--- src/rtl/io_poller_pkg.sv ---
// io_poller_pkg: shared widths, FSM state encoding and the masked-compare
// helper for the io_poller device-bus initiator.
//   DATA_W   : device bus data width
//   PERIOD_W : width of the inter-read idle period
//   TMO_W    : width of the ack timeout counter
// Optional feature macro: IO_POLLER_WRACT_EN adds the ST_WRITE state.
package io_poller_pkg;

    localparam int DATA_W   = 32;
    localparam int PERIOD_W = 16;
    localparam int TMO_W    = 8;

    typedef enum logic [1:0] {
        ST_IDLE  = 2'd0,
        ST_READ  = 2'd1,
        ST_WAIT  = 2'd2
`ifdef IO_POLLER_WRACT_EN
        ,
        ST_WRITE = 2'd3
`endif
    } state_t;

    // True when every bit selected by mask agrees between value and pattern.
    function automatic logic masked_eq(input logic [DATA_W-1:0] value,
                                       input logic [DATA_W-1:0] pattern,
                                       input logic [DATA_W-1:0] mask);
        return ((value ^ pattern) & mask) == '0;
    endfunction

endpackage

--- src/rtl/io_poller_cnt.sv ---
// io_poller_cnt: loadable down-counter with zero flag.
//   clk, rst     : clock, synchronous active-high reset (count -> 0)
//   load_i       : load load_val_i (has priority over decrement)
//   dec_i        : decrement by one, saturating at zero
//   load_val_i   : value to load
//   zero_o       : count is zero
module io_poller_cnt #(
    parameter int W = 8
) (
    input  logic         clk,
    input  logic         rst,
    input  logic         load_i,
    input  logic         dec_i,
    input  logic [W-1:0] load_val_i,
    output logic         zero_o
);

    logic [W-1:0] cnt_q;
    logic [W-1:0] cnt_d;

    always_comb begin
        cnt_d = cnt_q;
        if (load_i) begin
            cnt_d = load_val_i;
        end else if (dec_i && (cnt_q != '0)) begin
            cnt_d = cnt_q - 1'b1;
        end
    end

    always_ff @(posedge clk) begin
        if (rst) begin
            cnt_q <= '0;
        end else begin
            cnt_q <= cnt_d;
        end
    end

    assign zero_o = (cnt_q == '0);

endmodule

--- src/rtl/io_poller.sv ---
// io_poller: device-bus initiator that polls one register until
// (rdata & mask) == (match & mask), flagging hit or ack timeout.
// Optional feature macro: IO_POLLER_WRACT_EN (one write action after a hit,
// adds cfg_wr_addr / cfg_wr_data inputs).
// Ports:
//   clk, rst                : clock, synchronous active-high reset
//   start, stop             : control pulses (start honoured only in IDLE)
//   cfg_addr/mask/match/period : poll configuration, latched on start
//   busy, hit, timeout      : status (hit/timeout are one-cycle pulses)
//   last_data               : last value read, unmasked
//   bus_stb/we/addr/wdata   : initiator side of the device bus
//   bus_rdata, bus_ack      : responder side of the device bus
//   dbg_state               : current FSM state
// Bus handshake: bus_stb is held with bus_we/bus_addr/bus_wdata stable until
// bus_ack; a transaction completes in the cycle where both are high, and
// bus_stb drops in the next cycle. bus_ack may be combinational from bus_stb.
module io_poller
    import io_poller_pkg::*;
#(
    parameter int addr_width = 4,
    parameter int tmo_cycles = 15
) (
    input  logic                  clk,
    input  logic                  rst,
    input  logic                  start,
    input  logic                  stop,
    input  logic [addr_width-1:0] cfg_addr,
    input  logic [DATA_W-1:0]     cfg_mask,
    input  logic [DATA_W-1:0]     cfg_match,
    input  logic [PERIOD_W-1:0]   cfg_period,
`ifdef IO_POLLER_WRACT_EN
    input  logic [addr_width-1:0] cfg_wr_addr,
    input  logic [DATA_W-1:0]     cfg_wr_data,
`endif
    output logic                  busy,
    output logic                  hit,
    output logic                  timeout,
    output logic [DATA_W-1:0]     last_data,
    output logic                  bus_stb,
    output logic                  bus_we,
    output logic [addr_width-1:0] bus_addr,
    output logic [DATA_W-1:0]     bus_wdata,
    input  logic [DATA_W-1:0]     bus_rdata,
    input  logic                  bus_ack,
    output state_t                dbg_state
);

    localparam logic [TMO_W-1:0] TMO_LOAD = TMO_W'(tmo_cycles - 1);

    state_t                  state_q;
    logic                    busy_q;
    logic                    hit_q;
    logic                    timeout_q;
    logic [DATA_W-1:0]       last_data_q;
    logic                    stb_q;
    logic [addr_width-1:0]   addr_q;
    logic [DATA_W-1:0]       mask_q;
    logic [DATA_W-1:0]       match_q;
    logic [PERIOD_W-1:0]     period_q;
    logic                    abort_q;   // stop seen during the current read

    logic                    tmo_zero;
    logic                    per_zero;
    logic [PERIOD_W-1:0]     per_load_val;

    // Period 0 behaves like period 1: always at least one idle gap.
    assign per_load_val = (period_q == '0) ? '0 : period_q - 1'b1;

    // The timeout counter is held at its reload value whenever no strobe is
    // out, so every new transaction starts with a full budget.
    io_poller_cnt #(.W(TMO_W)) u_tmo_cnt (
        .clk        (clk),
        .rst        (rst),
        .load_i     (!stb_q),
        .dec_i      (stb_q && !bus_ack),
        .load_val_i (TMO_LOAD),
        .zero_o     (tmo_zero)
    );

    io_poller_cnt #(.W(PERIOD_W)) u_per_cnt (
        .clk        (clk),
        .rst        (rst),
        .load_i     (state_q != ST_WAIT),
        .dec_i      (state_q == ST_WAIT),
        .load_val_i (per_load_val),
        .zero_o     (per_zero)
    );

`ifdef IO_POLLER_WRACT_EN
    logic                  we_q;
    logic [DATA_W-1:0]     wdata_q;
    logic [addr_width-1:0] wr_addr_q;
    logic [DATA_W-1:0]     wr_data_q;
`endif

    always_ff @(posedge clk) begin
        if (rst) begin
            state_q     <= ST_IDLE;
            busy_q      <= 1'b0;
            hit_q       <= 1'b0;
            timeout_q   <= 1'b0;
            last_data_q <= '0;
            stb_q       <= 1'b0;
            addr_q      <= '0;
            mask_q      <= '0;
            match_q     <= '0;
            period_q    <= '0;
            abort_q     <= 1'b0;
`ifdef IO_POLLER_WRACT_EN
            we_q        <= 1'b0;
            wdata_q     <= '0;
            wr_addr_q   <= '0;
            wr_data_q   <= '0;
`endif
        end else begin
            hit_q     <= 1'b0;
            timeout_q <= 1'b0;
            case (state_q)
                ST_IDLE: begin
                    abort_q <= 1'b0;
                    if (start && !stop) begin
                        addr_q    <= cfg_addr;
                        mask_q    <= cfg_mask;
                        match_q   <= cfg_match;
                        period_q  <= cfg_period;
`ifdef IO_POLLER_WRACT_EN
                        wr_addr_q <= cfg_wr_addr;
                        wr_data_q <= cfg_wr_data;
`endif
                        busy_q    <= 1'b1;
                        stb_q     <= 1'b1;
                        state_q   <= ST_READ;
                    end
                end
                ST_READ: begin
                    if (stop) begin
                        abort_q <= 1'b1;
                    end
                    if (bus_ack) begin
                        stb_q       <= 1'b0;
                        last_data_q <= bus_rdata;
                        if (abort_q || stop) begin
                            busy_q  <= 1'b0;
                            state_q <= ST_IDLE;
                        end else if (masked_eq(bus_rdata, match_q, mask_q)) begin
                            hit_q <= 1'b1;
`ifdef IO_POLLER_WRACT_EN
                            // Write strobe rises one cycle later, with
                            // address/data already settled.
                            addr_q  <= wr_addr_q;
                            we_q    <= 1'b1;
                            wdata_q <= wr_data_q;
                            state_q <= ST_WRITE;
`else
                            busy_q  <= 1'b0;
                            state_q <= ST_IDLE;
`endif
                        end else begin
                            state_q <= ST_WAIT;
                        end
                    end else if (tmo_zero) begin
                        stb_q     <= 1'b0;
                        timeout_q <= 1'b1;
                        busy_q    <= 1'b0;
                        state_q   <= ST_IDLE;
                    end
                end
                ST_WAIT: begin
                    if (stop) begin
                        busy_q  <= 1'b0;
                        state_q <= ST_IDLE;
                    end else if (per_zero) begin
                        stb_q   <= 1'b1;
                        state_q <= ST_READ;
                    end
                end
`ifdef IO_POLLER_WRACT_EN
                ST_WRITE: begin
                    if (!stb_q) begin
                        stb_q <= 1'b1;
                    end else if (bus_ack) begin
                        stb_q   <= 1'b0;
                        we_q    <= 1'b0;
                        busy_q  <= 1'b0;
                        state_q <= ST_IDLE;
                    end else if (tmo_zero) begin
                        stb_q     <= 1'b0;
                        we_q      <= 1'b0;
                        timeout_q <= 1'b1;
                        busy_q    <= 1'b0;
                        state_q   <= ST_IDLE;
                    end
                end
`endif
                default: begin
                    stb_q   <= 1'b0;
                    busy_q  <= 1'b0;
                    state_q <= ST_IDLE;
                end
            endcase
        end
    end

    assign busy      = busy_q;
    assign hit       = hit_q;
    assign timeout   = timeout_q;
    assign last_data = last_data_q;
    assign bus_stb   = stb_q;
    assign bus_addr  = addr_q;
    assign dbg_state = state_q;
`ifdef IO_POLLER_WRACT_EN
    assign bus_we    = we_q;
    assign bus_wdata = wdata_q;
`else
    assign bus_we    = 1'b0;
    assign bus_wdata = '0;
`endif

endmodule

--- config.mk ---
export PLATFORM = asap7
export DESIGN_NAME = io_poller
export DESIGN_NICKNAME = d
export VERILOG_FILES = /design/src/rtl/io_poller_pkg.sv /design/src/rtl/io_poller_cnt.sv /design/src/rtl/io_poller.sv
export SDC_FILE = /design/constraint.sdc
export NUM_CORES = 1
export LEC_CHECK = 0
export BUFFER_PORTS_ARGS = -buffer_cell BUFx2_ASAP7_75t_R
export CORE_MARGIN = 2.5
export CORE_UTILIZATION = 59
export CORNER = BC
export DETAILED_ROUTE_END_ITERATION = 7
export PLACE_DENSITY = 0.86
export SLEW_MARGIN = 20
export SYNTH_ARGS = -nofsm -noshare
export SYNTH_HDL_FRONTEND = slang
export SYNTH_SLANG_ARGS = --single-unit
--- constraint.sdc ---
# times in ps, capacitances in fF
create_clock -name clk -period 550 [get_ports clk]
set_input_delay 165 -clock clk [delete_from_list [all_inputs] [get_ports clk]]
set_output_delay 165 -clock clk [all_outputs]
set_load 0.5 [all_outputs]
; Yosys cells after proc, flatten, opt, wreduce, memory -nomap -nowiden
; Index checks and enable logic that the tools add are counted.
[word_totals]
ff_bits = 147
out_inout_bits = 75
input_bits = 121
wordCells = 87
[classes]
mux = 28
n_eq_ne = 12
addsub = 3
n_reduce_logical = 25
n_bitwise = 5
[ops]
columns = op, n
row1 = $mux 16, 3
row2 = $and 32x32->32, 1
row3 = $logic_not 16->1, 2
row4 = $logic_not 32->1, 1
row5 = $sub 16x1->16 const B, 2
row6 = $xor 32x32->32, 1
row7 = $reduce_bool 16->1, 1
row8 = $mux 2, 7
row9 = $mux 1, 12
row10 = $ne 2x2->1 const B, 6
row11 = $logic_not 8->1, 1
row12 = $mux 4, 2
row13 = $reduce_and 4->1, 2
row14 = $reduce_bool 8->1, 1
row15 = $sub 8x1->8 const B, 1
row16 = $ne 3x3->1 const B, 2
row17 = $pmux 1 s3, 2
row18 = $pmux 2 s3, 1
row19 = $reduce_and 2->1, 3
row20 = $logic_and 1x1->1, 4
row21 = $ne 4x4->1 const B, 1
row22 = $reduce_bool 2->1, 2
row23 = $reduce_or 4->1, 1
row24 = $not 1->1, 3
row25 = other kinds (10), 11

; Logic depth before layout (Yosys ltp)
; Gate-level depths: netlist of the first run.
[logic_depth]
ltp_word = 7
ltp_mapped = 8
ltp_nobuf = 6

; Cells and area by module
; A second synthesis of the first run with hierarchy kept.
[unflattened]
cells_unflattened = 820
area_unflattened_um2 = 110.210
[by_module_without_submodules]
columns = module, instances, seq_area_each_um2, area_per_inst_um2, cells_each
row1 = io_poller, 1, 35.867, 84.389, 613
row2 = io_poller_cnt at u_per_cnt, 1, 4.666, 17.686, 143
row3 = io_poller_cnt at u_tmo_cnt, 1, 2.333, 8.136, 64

; Least setup slack after synthesis of the first run
; Ideal clock, no wire load.
[synth_path]
path_kind = in2reg
from = in bus_rdata[0]
to = reg busy_q, in the netlist busy
setup_slack_ps = 239.9
required_ps = 539.9
arrival_time_ps = 300.0
stages = 6
setup_time_ps = 10.1
path_buffers = 0
cell_sequence = XOR2x2 -> OAI22x1 -> OR4x1 -> OR4x1 -> OR4x1 -> OA211x2
[synth_between]
elab_chain_len = 5
[synth_lines]
columns = item, line
row1 = "start, declared", io_poller.sv:43  ; input logic [DATA_W-1:0] bus_rdata,
row2 = $xor 32x32->32, io_poller_pkg.sv:27  ; return ((value ^ pattern) & mask) == '0;
row3 = $and 32x32->32, io_poller_pkg.sv:27
row4 = $logic_not 32->1, io_poller_pkg.sv:27
row5 = $ne 4x4->1 (no line), --
row6 = $reduce_and 4->1 (no line), --
row7 = "end signal, assigned", io_poller.sv:99  ; busy_q <= 1'b0;
row8 = "end signal, assigned", io_poller.sv:130  ; busy_q <= 1'b1;
row9 = "end signal, assigned", io_poller.sv:143  ; busy_q <= 1'b0;
row10 = "end, declared", io_poller.sv:51  ; logic busy_q;
; Every way passes these cells.
; A chain may end at the register's enable or synchronous reset.

; Final worst setup path of the first run
[layout_path]
from = in rst
to = reg period_q[7]
[layout_lines]
columns = item, line
row1 = "start, declared", io_poller.sv:24  ; input logic rst,
row2 = "end signal, assigned", io_poller.sv:125  ; period_q <= cfg_period;
row3 = "end, declared", io_poller.sv:59  ; logic [PERIOD_W-1:0] period_q;
; No word-level cell between the ends.

==> results of run 1 <==
[sequential cells by signal (all words and copies together) (netlist names)]
register,cells
abort_q,1
match_q,32
dbg_state,2
hit,1
timeout,1
bus_addr,4
mask_q,32
last_data,32
u_tmo_cnt.cnt_q,8
period_q,16
busy,1
u_per_cnt.cnt_q,16
bus_stb,1
[cells by family after synthesis]
logic type | count (synthesis) | synth area share [%]
buffers and inverters | 133 | 8.155
other | 1 | 0.04345
xor gates and xnor gates | 55 | 8.763
AOI/OAI and AO/OA | 184 | 21.47
and+or+nand+nor | 200 | 18.99
DFF | 147 | 42.58
[cell usage after synthesis]
library cell	n	area [sq um]
OR2x2	9	0.7873
AND5x2	4	1.166
BUFx3	3	0.2624
AND5x1	5	0.5832
TIELOx1	1	0.04374
OA21x2	20	2.041
OA211x2	118	13.76
NOR2x1	7	0.6124
DFFHQNx1	147	42.87
OR3x1	6	0.5249
AND2x6	1	0.1750
AND4x1	4	0.4082
AOI21x1	9	1.050
NAND2x1	112	9.798
AND2x4	6	0.8748
AO221x1	2	0.2916
BUFx2	74	5.395
AO21x1	6	0.5249
XOR2x2	33	5.293
NOR2x2	1	0.1458
AOI211x1	2	0.3499
OR4x1	7	0.7144
XNOR2x2	22	3.528
AND3x1	18	1.575
OAI21x1	2	0.2333
OAI22x1	15	2.187
BUFx6f	1	0.1458
AO32x1	10	1.166
INVx1	55	2.406
AND2x2	20	1.750
[worst min path at each step]
| stage | startpoint | end | cells after the start |
|---|---|---|---|
| after floorplan | u_tmo_cnt.cnt_q[6] | u_tmo_cnt.cnt_q[7] | 1 |
| after global placement | u_tmo_cnt.cnt_q[6] | u_tmo_cnt.cnt_q[7] | 1 |
| after detailed placement | u_tmo_cnt.cnt_q[6] | u_tmo_cnt.cnt_q[7] | 1 |
| after CTS | u_tmo_cnt.cnt_q[7] | u_tmo_cnt.cnt_q[7] | 2 |
| after global routing | u_tmo_cnt.cnt_q[6] | u_tmo_cnt.cnt_q[7] | 1 |
| final | u_tmo_cnt.cnt_q[7] | u_tmo_cnt.cnt_q[7] | 2 |
[worst max-delay path, delay by kind of cell]
kind | cells | cell delay [ps]
buffers and inverters | 3 | 77
AOI/OAI and AO/OA | 1 | 85
[metal layers]
metal	vias up	wire length (microns)	share of wire, %	GRT usage (%)
M1	2698	-	-	-
M2	3652	751	31	15.69
M3	430	1071	45	16.29
M4	168	353	15	6.475
M5	2	207	8.7	4.784
M6	0	0	0	0
M7	-	0	0	0
[metrics by stage]
| step | cells | util, % | setup slack (ps) |
|---|---|---|---|
| finish | 966 | 71.85 | 191.1 |
| global route | 966 | 71.85 | 184.8 |
| CTS | 966 | 71.85 | 192.9 |
| detailed placement | 934 | 67.37 | 164.1 |
| global placement | 934 | 67.37 | 165.6 |
| floorplan | 752 | - | 239.9 |
[report_power, final]
part / switching (uW) / internal (uW)
Sequential: 28.8 / 443
Combinational: 81.3 / 123
Clock: 179 / 352
[area by class of cell]
cell class | instances | area [sq um]
Sequential cell | 147 | 42.87
Clock buffer | 26 | 6.532
Fill cell | 761 | 46.50
Multi-Input combinational cell | 439 | 49.57
Timing Repair Buffer | 166 | 12.22
Clock inverter | 6 | 0.8602
Inverter | 55 | 2.420
Tie cell | 33 | 1.443
Tap cell | 94 | 2.741
==> metrics list, run 1 <==
* Result of the run: finished, final reports clean
- Adding up every negative setup slack in the final design gives 0 ps.
- Measured along the y axis, the die boundary spans 18.06 microns.
* Most frequent cells in the layout: 163 x BUFx2, 147 x DFFHQNx1, 118 x OA211x2, 112 x NAND2x1, 54 x INVx1
- Post-route DRC violation count: 0
- Nature of the critical path startpoint: primary input
- Once the clock tree was built, the setup fixing pass inserted 0 buffers.
- Final instance area: 118.7 sq um
* Data arrival time of the critical path: 413 ps
- The number of hold buffers added after CTS was 0.
- Register clock-pin slew on the reported worst setup and hold paths: 12 ps
* Average footprint of a synthesized cell: 0.1398 sq um
- In the final design database the tool counted 980 nets.
- The number of antenna diodes in the final layout is 0.
* Fin Hold WS: 43.06 ps
- Crit path largest cell delay: 85 ps
- The die covers 326.2 sq um.
- Subtracting the final worst setup slack from the clock period gives 358.9 ps.
* Max Freq: 2786 MHz
- Cell leakage power: 0.07645 uW
- Sequential elements use 42.58% of the synthesized area.
* Reg2Reg Launch Point: dbg_state[0]
* Via count of the first global-routing pass: 6741
- Number of buffers on the longest clock path: 2
- Compared with the post-synthesis result, the final layout area differs by 17.87%.
* Area of the core: 165.1 sq um
- In the synthesized netlist, the number of instances is 720.
* Maximum number of pins on one net before global-route repair: 114
* First-pass GRT wire length: 3.590 mm
* # port buffers: 162
- The routed design has 2.385 mm of wire.
- Number of distinct standard cells referenced by the synthesized netlist: 30
* Die width: 18.06 microns
- On the final layout, the worst clock skew is 3.530 ps.
* Count of antenna-violating nets left after detailed routing: 0
- Setup slack on the worst reg-to-reg path comes out at 241 ps.
- Routability-driven placement finished with a final weighted congestion of 0.5641.
* Vias: 6950
* Endpoint of the most critical setup path: period_q[7]
- Before antenna repair, the detailed router went through 4 iterations.
- Remaining global-route overflow: 0
- Of the cells placed in the final design, the portion with a size suffix greater than 1 is 49.89%.
- TritonCTS built the clock tree.
- Dividing the detail-routed wire length by the instance count gives 2.469 microns.
- For this run, the total global-route usage over all layers was measured as 8.729%.
- Num rows: 47
* Worst-skew pair later-pin latency: 62 ps
- Along the worst path, the maximum fanout reaches 113.
- The min-delay analysis places its worst path in the category reg2reg.
* Start point of the critical path: rst
- Dividing the final minimum period by the clock period gives 65.26%.
- For this run, the number of Yosys warnings is 1.
- CTS H-tree lvls: 4
- The critical path is of the in2reg type.
- Total Power: 1206 uW
- Seq cells post-synth: 147
* Post-CTS Resized: 0
- Number of top-level pins: 196
- Endpoint of the worst register-to-register path: period_q[7]
- Counting cells, the worst reg-to-reg path comes to 5.
* Max-slew violations: 0
- The worst setup path is captured at a register.
- The synthesized netlist occupies a cell area of 100.7 sq um.
- Detailed placement ended at an HPWL of 1.803 mm.
- RSZ-0062 raised after global routing: no
- Count of final setup violators: 0
* Initial core utilization: 60.95%
- For this block, the initial DRC count from the detailed router was 251.
- TritonCTS created 17 clock buffers.
* Via-per-instance ratio: 7.195
- Leaving out fill and tap cells, the most frequent cell in the layout is BUFx2.
* Power per standard cell area: 10170 nW/um^2
* Required time of the critical path: 604 ps
- Critical path, cell by cell: BUFx2 > INVx2 > BUFx3 > OA211x2
* DP Area: 111.3 sq um
- CTS saw 147 sinks.
* Peak supply drop: 3.279 mV
- Clock Tree Root: BUFx4
- Headroom to the max-slew limit came out at 10.93%.
* Slowest stage cell on the critical path: OA211x2
- The hold violation count in the final report is 0.
- Pin slew with the least headroom to its limit: 285.0 ps
- Count of max-cap constraint violations: 0
No activity file was read; power rests on OpenSTA's default activity.
==> run 2: changes to the inputs <==
--- a/config.mk
+++ b/config.mk
@@ -7,10 +7,10 @@
 export LEC_CHECK = 0
 export BUFFER_PORTS_ARGS = -buffer_cell BUFx2_ASAP7_75t_R
 export CORE_MARGIN = 2.5
-export CORE_UTILIZATION = 59
+export CORE_UTILIZATION = 49
 export CORNER = BC
 export DETAILED_ROUTE_END_ITERATION = 7
-export PLACE_DENSITY = 0.86
+export PLACE_DENSITY = 0.76
 export SLEW_MARGIN = 20
 export SYNTH_ARGS = -nofsm -noshare
 export SYNTH_HDL_FRONTEND = slang
==> constraint.sdc (replaced) <==
# times in ps, capacitances in fF
create_clock -name clk -period 330 [get_ports clk]
set_input_delay 99 -clock clk [delete_from_list [all_inputs] [get_ports clk]]
set_output_delay 99 -clock clk [all_outputs]
set_load 0.5 [all_outputs]
==> run 2 against run 1 <==
  * Final area is 0.66% lower
  * Sequential cell count unchanged
  * Critical endpoint is now dbg_state[1]
  * Die area increased by 15%
  * Count of clock-buffer cells in the layout shrank 3
  * Core utilization fell by 13 points
  * First-iteration DRC count is 12% lower
  * Register-to-register slack worse by 190 ps
  * Non-clock buffer count is 5 higher
  * Sequential power up 66%
  * Via count decreased by 0.85%
==> metrics list, run 2 (same netlist as run 1, synthesis figures left out) <==
- Result of the run: finished, final reports clean
- The switching power of the nets was 460.0 uW (+59%).
- Reg2Reg Depth: 5 (unchanged)
- Most common cell after layout, fill and taps aside: BUFx2
- Reg2Reg Launch Point: dbg_state[1]
* Number of buffers and inverters on the critical path: 2 (-1)
- The cell sitting at the root of the clock tree is a BUFx4.
- CTS H-tree lvls: 4 (unchanged)
* Cell leakage power: 0.07558 uW (-1.1%)
- The worst setup path is launched from a register.
- Fin Clk Skew: 4.513 ps (+0.9826 ps)
- The maximum number of pins on one net before global-route repair came to 76 (-33%).
* # port buffers: 162 (unchanged)
- The worst relative slew slack is 46.50% (+36 points).
* Switching part of the total power: 24.85% (+0.89 points)
- Hold buffer count at CTS: 0 (unchanged)
- For this run, the top clock speed supported by timing is 3497 MHz.
- Routed WL per cell: 2.348 microns (-4.9%)
- Setup bufs post-CTS: 0 (unchanged)
* Final hold violation count: 0 (unchanged)
- The share of the core filled with cells in the final layout came to 58.89% (-13 points).
- The filler cell count in the final layout is 1022 (+34%).
* Cell-internal power: 1391 uW (+52%)
- The number of vias per cell after detailed routing came to 7.032 (-2.3%).
* Remaining global-route overflow: 0 (unchanged)
- The number of global-route vias before repair came to 6473 (-4.0%).
- Pin slew with the least headroom to its limit: 171.2 ps (-113.8 ps)
- Endpoint of the most critical setup path: dbg_state[1]
- The number of top-level pins came to 196 (unchanged).
- The post-detailed-route DRC marker count was 0 (unchanged).
* # nets final: 985 (+0.51%)
* Worst-skew pair later-pin latency: 62 ps (about the same)
- The total core area is 200.2 sq um (+21%).
- The final critical-path setup slack came to 44.05 ps (-147.0 ps).
* Filler-free cell count of the finished design: 980 (+1.4%)
- The maximum count of clock buffers along a single path was 2 (unchanged).
- The signal on the critical path passes through INVx1 > BUFx2.
- Initial core utilization: 50.29% (-11 points)
- The worst hold-check slack is 40.11 ps (-2.951 ps).
- Accumulated negative setup slack: 0 ps (unchanged)
* TritonCTS clock tree: built
- Layout-stage area growth over the synthesis result: 17.09%
- Num rows: 52 (+11%)
- Crit path largest cell delay: 48 ps (-37 ps)
* GPL Wtd Cong: 0.5623 (-0.32%)
- The worst setup path is of the reg2out kind.
* Flop pwr share: 42.4% (+3.3 points)
- The clock group share of total power is 39.4% (-4.6 points).
* Peak supply drop: 5.396 mV (+65%)
* Num CTS Buffers: 17 (unchanged)
- For this design, the slowest cell found on the critical path is INVx1.
* Max-slew violations: 0 (unchanged)
- The register clock-pin slew on the reported worst setup and hold paths is 12 ps (about the same).
- Critical Path End Type: primary output
* HPWL after detailed placement: 1.769 mm (-1.9%)
- The worst-path maximum fanout is 16 (-86%).
- # diodes: 0 (unchanged)
* Class of the worst hold path: reg2reg
- Register cell area after layout: 42.87 sq um (unchanged)
- The reg-to-reg setup timing slack came to 52 ps (-189 ps).
- The top cell types in the final layout, fill and taps aside, are 162 x BUFx2, 147 x DFFHQNx1, 118 x OA211x2, 112 x NAND2x1, 54 x INVx1.
* Initial DRC Count: 222 (-12%)
* Dominant delay contributor by cell family on the critical path: buffers and inverters
- The combinational share of power was 18.3% (+1.4 points).
* Count of final setup violators: 0 (unchanged)
* First-pass GRT wire length: 3.408 mm (-5.1%)
- Setup repair after global routing left no endpoint under its margin.
- The final routed wirelength across all metal layers is 2.301 mm (-3.5%).
- Critical path depth in cells: 2 (-2)
* Worst-case setup slack after placement: 63.98 ps (-100.1 ps)
- The number of gates given a new drive strength after cts is 0 (unchanged).
- Vias: 6891 (-0.85%)
- Number of cells after detailed placement: 949 (+1.6%)
- Count of antenna-violating nets left after detailed routing: 0 (unchanged)
* Global routing usage summed across all routing layers: 7.285% (-1.4 points)
- Start point of the critical path: dbg_state[1]
* Multi-input combinational cell area: 49.57 sq um (unchanged)
* DR pass1 iterations: 4 (unchanged)
* Ratio of cells with drive above 1 in the final layout: 50.11% (+0.23 points)
- In this run the critical register-to-register path is captured at match_q[28].
- Die span in y: 19.33 microns (+7.0%)
- Floorplan die area: 373.7 sq um (+15%)
* Final Cycle Share: 86.65%
* Required time of the critical path: 231 ps (-373 ps)
- Power per standard cell area: 15700 nW/um^2 (+54%)
* Count of max-cap constraint violations: 0 (unchanged)
* Die width: 19.33 microns (+7.0%)
* Data arrival time of the critical path: 187 ps (-226 ps)
- The clock period could shrink to 285.9 ps.
- Sinks on the clock net: 147 (unchanged)
[run 2: worst reg2reg max path, delay by kind of cell, from the launching register on]
family | cells | stage delay, ps
AND/OR/NAND/NOR | 2 | 131
buffers and inverters | 2 | 65
flip-flops | 1 | 49
AO/OA/AOI/OAI | 1 | 23
[run 2: layout make-up]
class                   count  share of cell area [%]
flip-flops and latches    147                   36.37
clock inverters             8                  0.5938
repair buffers            171                   10.84
inverters                  55                   2.053
multi-input cells         439                   42.06
well taps                 104                   2.573
clock buffers              23                   4.292
tie cells                  33                   1.225
[run 2: power groups by stage]
stage / logic (uW) / clock network (uW) / registers (uW)
4_1_cts: 336 / 737 / 784
5_1_grt: 353 / 758 / 787
2_1_floorplan: 282 / 0 / 798
6_report: 338 / 729 / 784
3_3_place_gp: 333 / 0 / 803
3_5_place_dp: 334 / 0 / 804
[run 2: per-stage QoR]
stage / instance area [sq um] / total power, uW
detailed placement: 112.1 / 1138
CTS: 117.9 / 1858
floorplan: 102.1 / 1081
global route: 117.9 / 1897
global placement: 112.1 / 1136
finish: 117.9 / 1851
[run 2: worst min-delay path by stage]
| stage | startpoint | endpoint | slack [ps] | cells after the start |
|---|---|---|---|---|
| 6_report | u_tmo_cnt.cnt_q[6] | u_tmo_cnt.cnt_q[7] | 40 | 1 |
| 3_5_place_dp | u_tmo_cnt.cnt_q[6] | u_tmo_cnt.cnt_q[7] | 41 | 1 |
| 4_1_cts | u_tmo_cnt.cnt_q[6] | u_tmo_cnt.cnt_q[7] | 40 | 1 |
| 2_1_floorplan | u_tmo_cnt.cnt_q[6] | u_tmo_cnt.cnt_q[7] | 40 | 1 |
| 3_3_place_gp | u_tmo_cnt.cnt_q[6] | u_tmo_cnt.cnt_q[7] | 41 | 1 |
| 5_1_grt | u_tmo_cnt.cnt_q[6] | u_tmo_cnt.cnt_q[7] | 42 | 1 |
[run 2: per-layer routing]
layer | GRT usage (%) | up-vias | wire, microns
M4 | 5.621 | 157 | 347
M5 | 4.507 | 2 | 231
M6 | 0 | 0 | 0
M2 | 14.29 | 3598 | 801
M3 | 12.03 | 427 | 920
M1 | - | 2707 | -
M7 | 0 | - | 0
==> run 3: changes to the inputs <==
--- a/config.mk
+++ b/config.mk
@@ -10,7 +10,7 @@
 export CORE_UTILIZATION = 49
 export CORNER = BC
 export DETAILED_ROUTE_END_ITERATION = 7
-export PLACE_DENSITY = 0.76
+export PLACE_DENSITY_LB_ADDON = 0.2
 export SLEW_MARGIN = 20
 export SYNTH_ARGS = -nofsm -noshare
 export SYNTH_HDL_FRONTEND = slang
==> run 3 against run 2 <==
  * Sequential power about the same
  * Count of clock-buffer cells in the layout grew 4
  * Total power shrank 1.8%
  * Clock power fell by 4.7%
  * Worst hold slack worse by 1.5 ps
  * Clock skew grew 4.0 ps
  * Maximum frequency increased by 1.3%
  * Global-route usage rose by 0.33 points
  * Final area is essentially flat
  * Final cell count increased by 0.31%
  * Die area is the same
  * Setup slack better by 3.6 ps
  * Critical endpoint unchanged
  * Largest power group unchanged
==> metrics list, run 3 (same netlist as run 1, synthesis figures left out) <==
* Result of the run: finished, final reports clean
* HPWL after detailed placement: 1.874 mm (+5.9%)
- The post-detailed-route DRC marker count is 0 (unchanged).
- Max Freq: 3542 MHz (+1.3%)
* Via-per-instance ratio: 7.005 (-0.38%)
- Traced cell by cell, the critical path runs through INVx1 > BUFx2.
- The worst-path maximum fanout is 16 (unchanged).
- By startpoint and endpoint, the worst setup path is classified as reg2out.
- Endpoint of the worst register-to-register path: match_q[2]
* Nature of the critical path startpoint: register
- Start point of the critical path: dbg_state[1]
- RSZ-0062 raised after global routing: no
- Clock Tree Root: BUFx4
- Layout-stage area growth over the synthesis result: 17.03% (about the same)
* Initial core utilization: 50.29% (unchanged)
- The final standard cell count with taps included and fillers excluded was 983 (+0.31%).
- Area of the core: 200.2 sq um (unchanged)
- First-pass GRT wire length: 3.588 mm (+5.3%)
* Logic gate share of total power: 18.6% (+0.3 points)
- In the layout the commonest cells are 165 x BUFx2, 147 x DFFHQNx1, 118 x OA211x2, 112 x NAND2x1, 54 x INVx1.
- Remaining global-route overflow: 0 (unchanged)
- The depth of the worst hold-timing path is 1 (unchanged).
* Via count of the first global-routing pass: 6723 (+3.9%)
- Floorplan die area: 373.7 sq um (unchanged)
- Critical Path End Type: primary output
- # diodes: 0 (unchanged)
* Start point of the worst min-delay path: u_tmo_cnt.cnt_q[6]
* Class of the worst hold path: reg2reg
* Reg2Reg Launch Point: dbg_state[1]
* Global routing usage summed across all routing layers: 7.618% (+0.33 points)
* CTS H-tree lvls: 4 (unchanged)
* Accumulated negative setup slack: 0 ps (unchanged)
- Hold buffer count at CTS: 0 (unchanged)
- The number of sinks handled by clock tree synthesis was 147 (unchanged).
- Highest routing layer actually used: M5
- Max-slew violations: 0 (unchanged)
* Count of max-cap constraint violations: 0 (unchanged)
* Number of top-level pins: 196 (unchanged)
- Count of antenna-violating nets left after detailed routing: 0 (unchanged)
* Switching power summed over all nets: 448.0 uW (-2.6%)
- The maximum count of clock buffers along a single path is 2 (unchanged).
- The number of nets in the finished design is 987 (+0.20%).
* Vias: 6886 (-0.073%)
* Endpoint with the worst hold slack: u_tmo_cnt.cnt_q[7]
* Register clock-pin slew on the reported worst setup and hold paths: 13 ps (about the same)
- Worst-skew pair later-pin latency: 66 ps (+3 ps)
* Total length of routed wires: 2.367 mm (+2.9%)
- The standard-cell row count came to 52 (unchanged).
- DRT M2 WL: 770 microns (-3.9%)
* Number of cells after detailed placement: 951 (+0.21%)
- The number of detailed-routing iterations run before antenna repair was 4 (unchanged).
- The setup skew after layout was 8.514 ps (+4.001 ps).
* Setup bufs post-CTS: 0 (unchanged)
- The share of post-route cells with drive strength above 1 is 50.28% (+0.17 points).
- Required time of the critical path: 231 ps (about the same)
* # port buffers: 162 (unchanged)
* GPL Wtd Cong: 0.5674 (+0.91%)
- The horizontal extent of the die was 19.33 microns (unchanged).
* Register-to-register setup slack: 65 ps (+13 ps)
- Fin Hold WS: 38.61 ps (-1.496 ps)
- The hold violation count in the final report is 0 (unchanged).
* Post-CTS Resized: 0 (unchanged)
- The post-route fraction of the period consumed by the critical path is 85.55% (-1.1 points).
- The maximum cell stage delay along the critical path came to 48 ps (about the same).
- The detailed router's first-iteration violation count is 189 (-15%).
- Data arrival time of the critical path: 183 ps (-4 ps)
- Peak supply drop: 4.705 mV (-13%)
- The transition time at the pin with the least slew margin is 119.2 ps (-52.00 ps).
- TritonCTS clock tree: built
- The cell depth of the worst flop-to-flop path was 5 (unchanged).
* Most common cell after layout, fill and taps aside: BUFx2
- The worst relative slew slack was 62.75% (+16 points).
- The die height is 19.33 microns (unchanged).
- The power density over the cells was 15430 nW/um^2 (-1.8%).
* Clock period minus worst slack: 282.3 ps (-3.624 ps)
* Routed wire length on M4: 330 microns (-4.9%)
- The maximum number of pins on one net before global-route repair came to 52 (-32%).
* Count of final setup violators: 0 (unchanged)
- The cell-internal power came to 1370 uW (-1.5%).
- The static leakage is 0.07556 uW (about the same).
* Num CTS Buffers: 17 (unchanged)
- Switching part of the total power: 24.64% (-0.20 points)
- The part of the power in registers was 43.2% (+0.8 points).
* Part of the total power dissipated in the clock network: 38.3% (-1.1 points)
- The routed length on M3 was 992 microns (+7.8%).
* Routed WL per cell: 2.408 microns (+2.6%)
- For this design, the slowest cell found on the critical path is DFFHQNx1.
## run 3: changes by cell type in the layout (fill, tap and decap cells not counted), sizes merged
cell and change:
INV -3, BUF +6
## run 3: worst max-delay path by stage
| stage | cells past startpoint | slack [ps] | endpoint |
|---|---|---|---|
| finish | 2 | 48 | dbg_state[1] |
| global route | 2 | 39 | dbg_state[1] |
| CTS | 2 | 46 | dbg_state[1] |
| detailed placement | 6 | 58 | match_q[2] |
| global placement | 6 | 61 | match_q[1] |
| floorplan | 6 | 86 | busy |
## run 3: through the flow
stage	util [%]	instance area, sq um	setup slack (ps)	power (uW)
CTS	58.86	117.8	45.54	1822
floorplan	-	102.1	85.91	1081
finish	58.86	117.8	47.68	1818
global placement	56.13	112.3	61.08	1136
global route	58.86	117.8	38.54	1863
detailed placement	56.13	112.3	57.73	1140
## run 3: area by class of cell
| cell class | count | area, sq um |
|---|---|---|
| clock buffer | 27 | 5.074 |
| multi-input combinational | 439 | 49.57 |
| tap | 104 | 3.033 |
| sequential | 147 | 42.87 |
| timing repair buffer | 173 | 13.01 |
| tie | 33 | 1.443 |
| inverter | 55 | 2.420 |
| fill | 1001 | 82.35 |
| clock inverter | 5 | 0.3937 |
## run 3: per-layer routing
metal | track usage (%) | vias to the layer above
M7 | 0 | -
M6 | 0 | 0
M5 | 5.199 | 0
M4 | 5.453 | 158
M3 | 13.40 | 419
M2 | 13.95 | 3597
M1 | - | 2712
## run 3: worst max-delay path: cells and delay by family, from the launching register on
family	cells	cell delay, ps
buf+inv	2	73
flops	1	48
## run 3: power groups by stage
stage               Combinational, uW  Sequential, uW  Clock (uW)
floorplan                         282             798           0
global placement                  333             803           0
detailed placement                335             804           0
CTS                               338             785         699
global route                      354             787         722
finish                            338             785         695
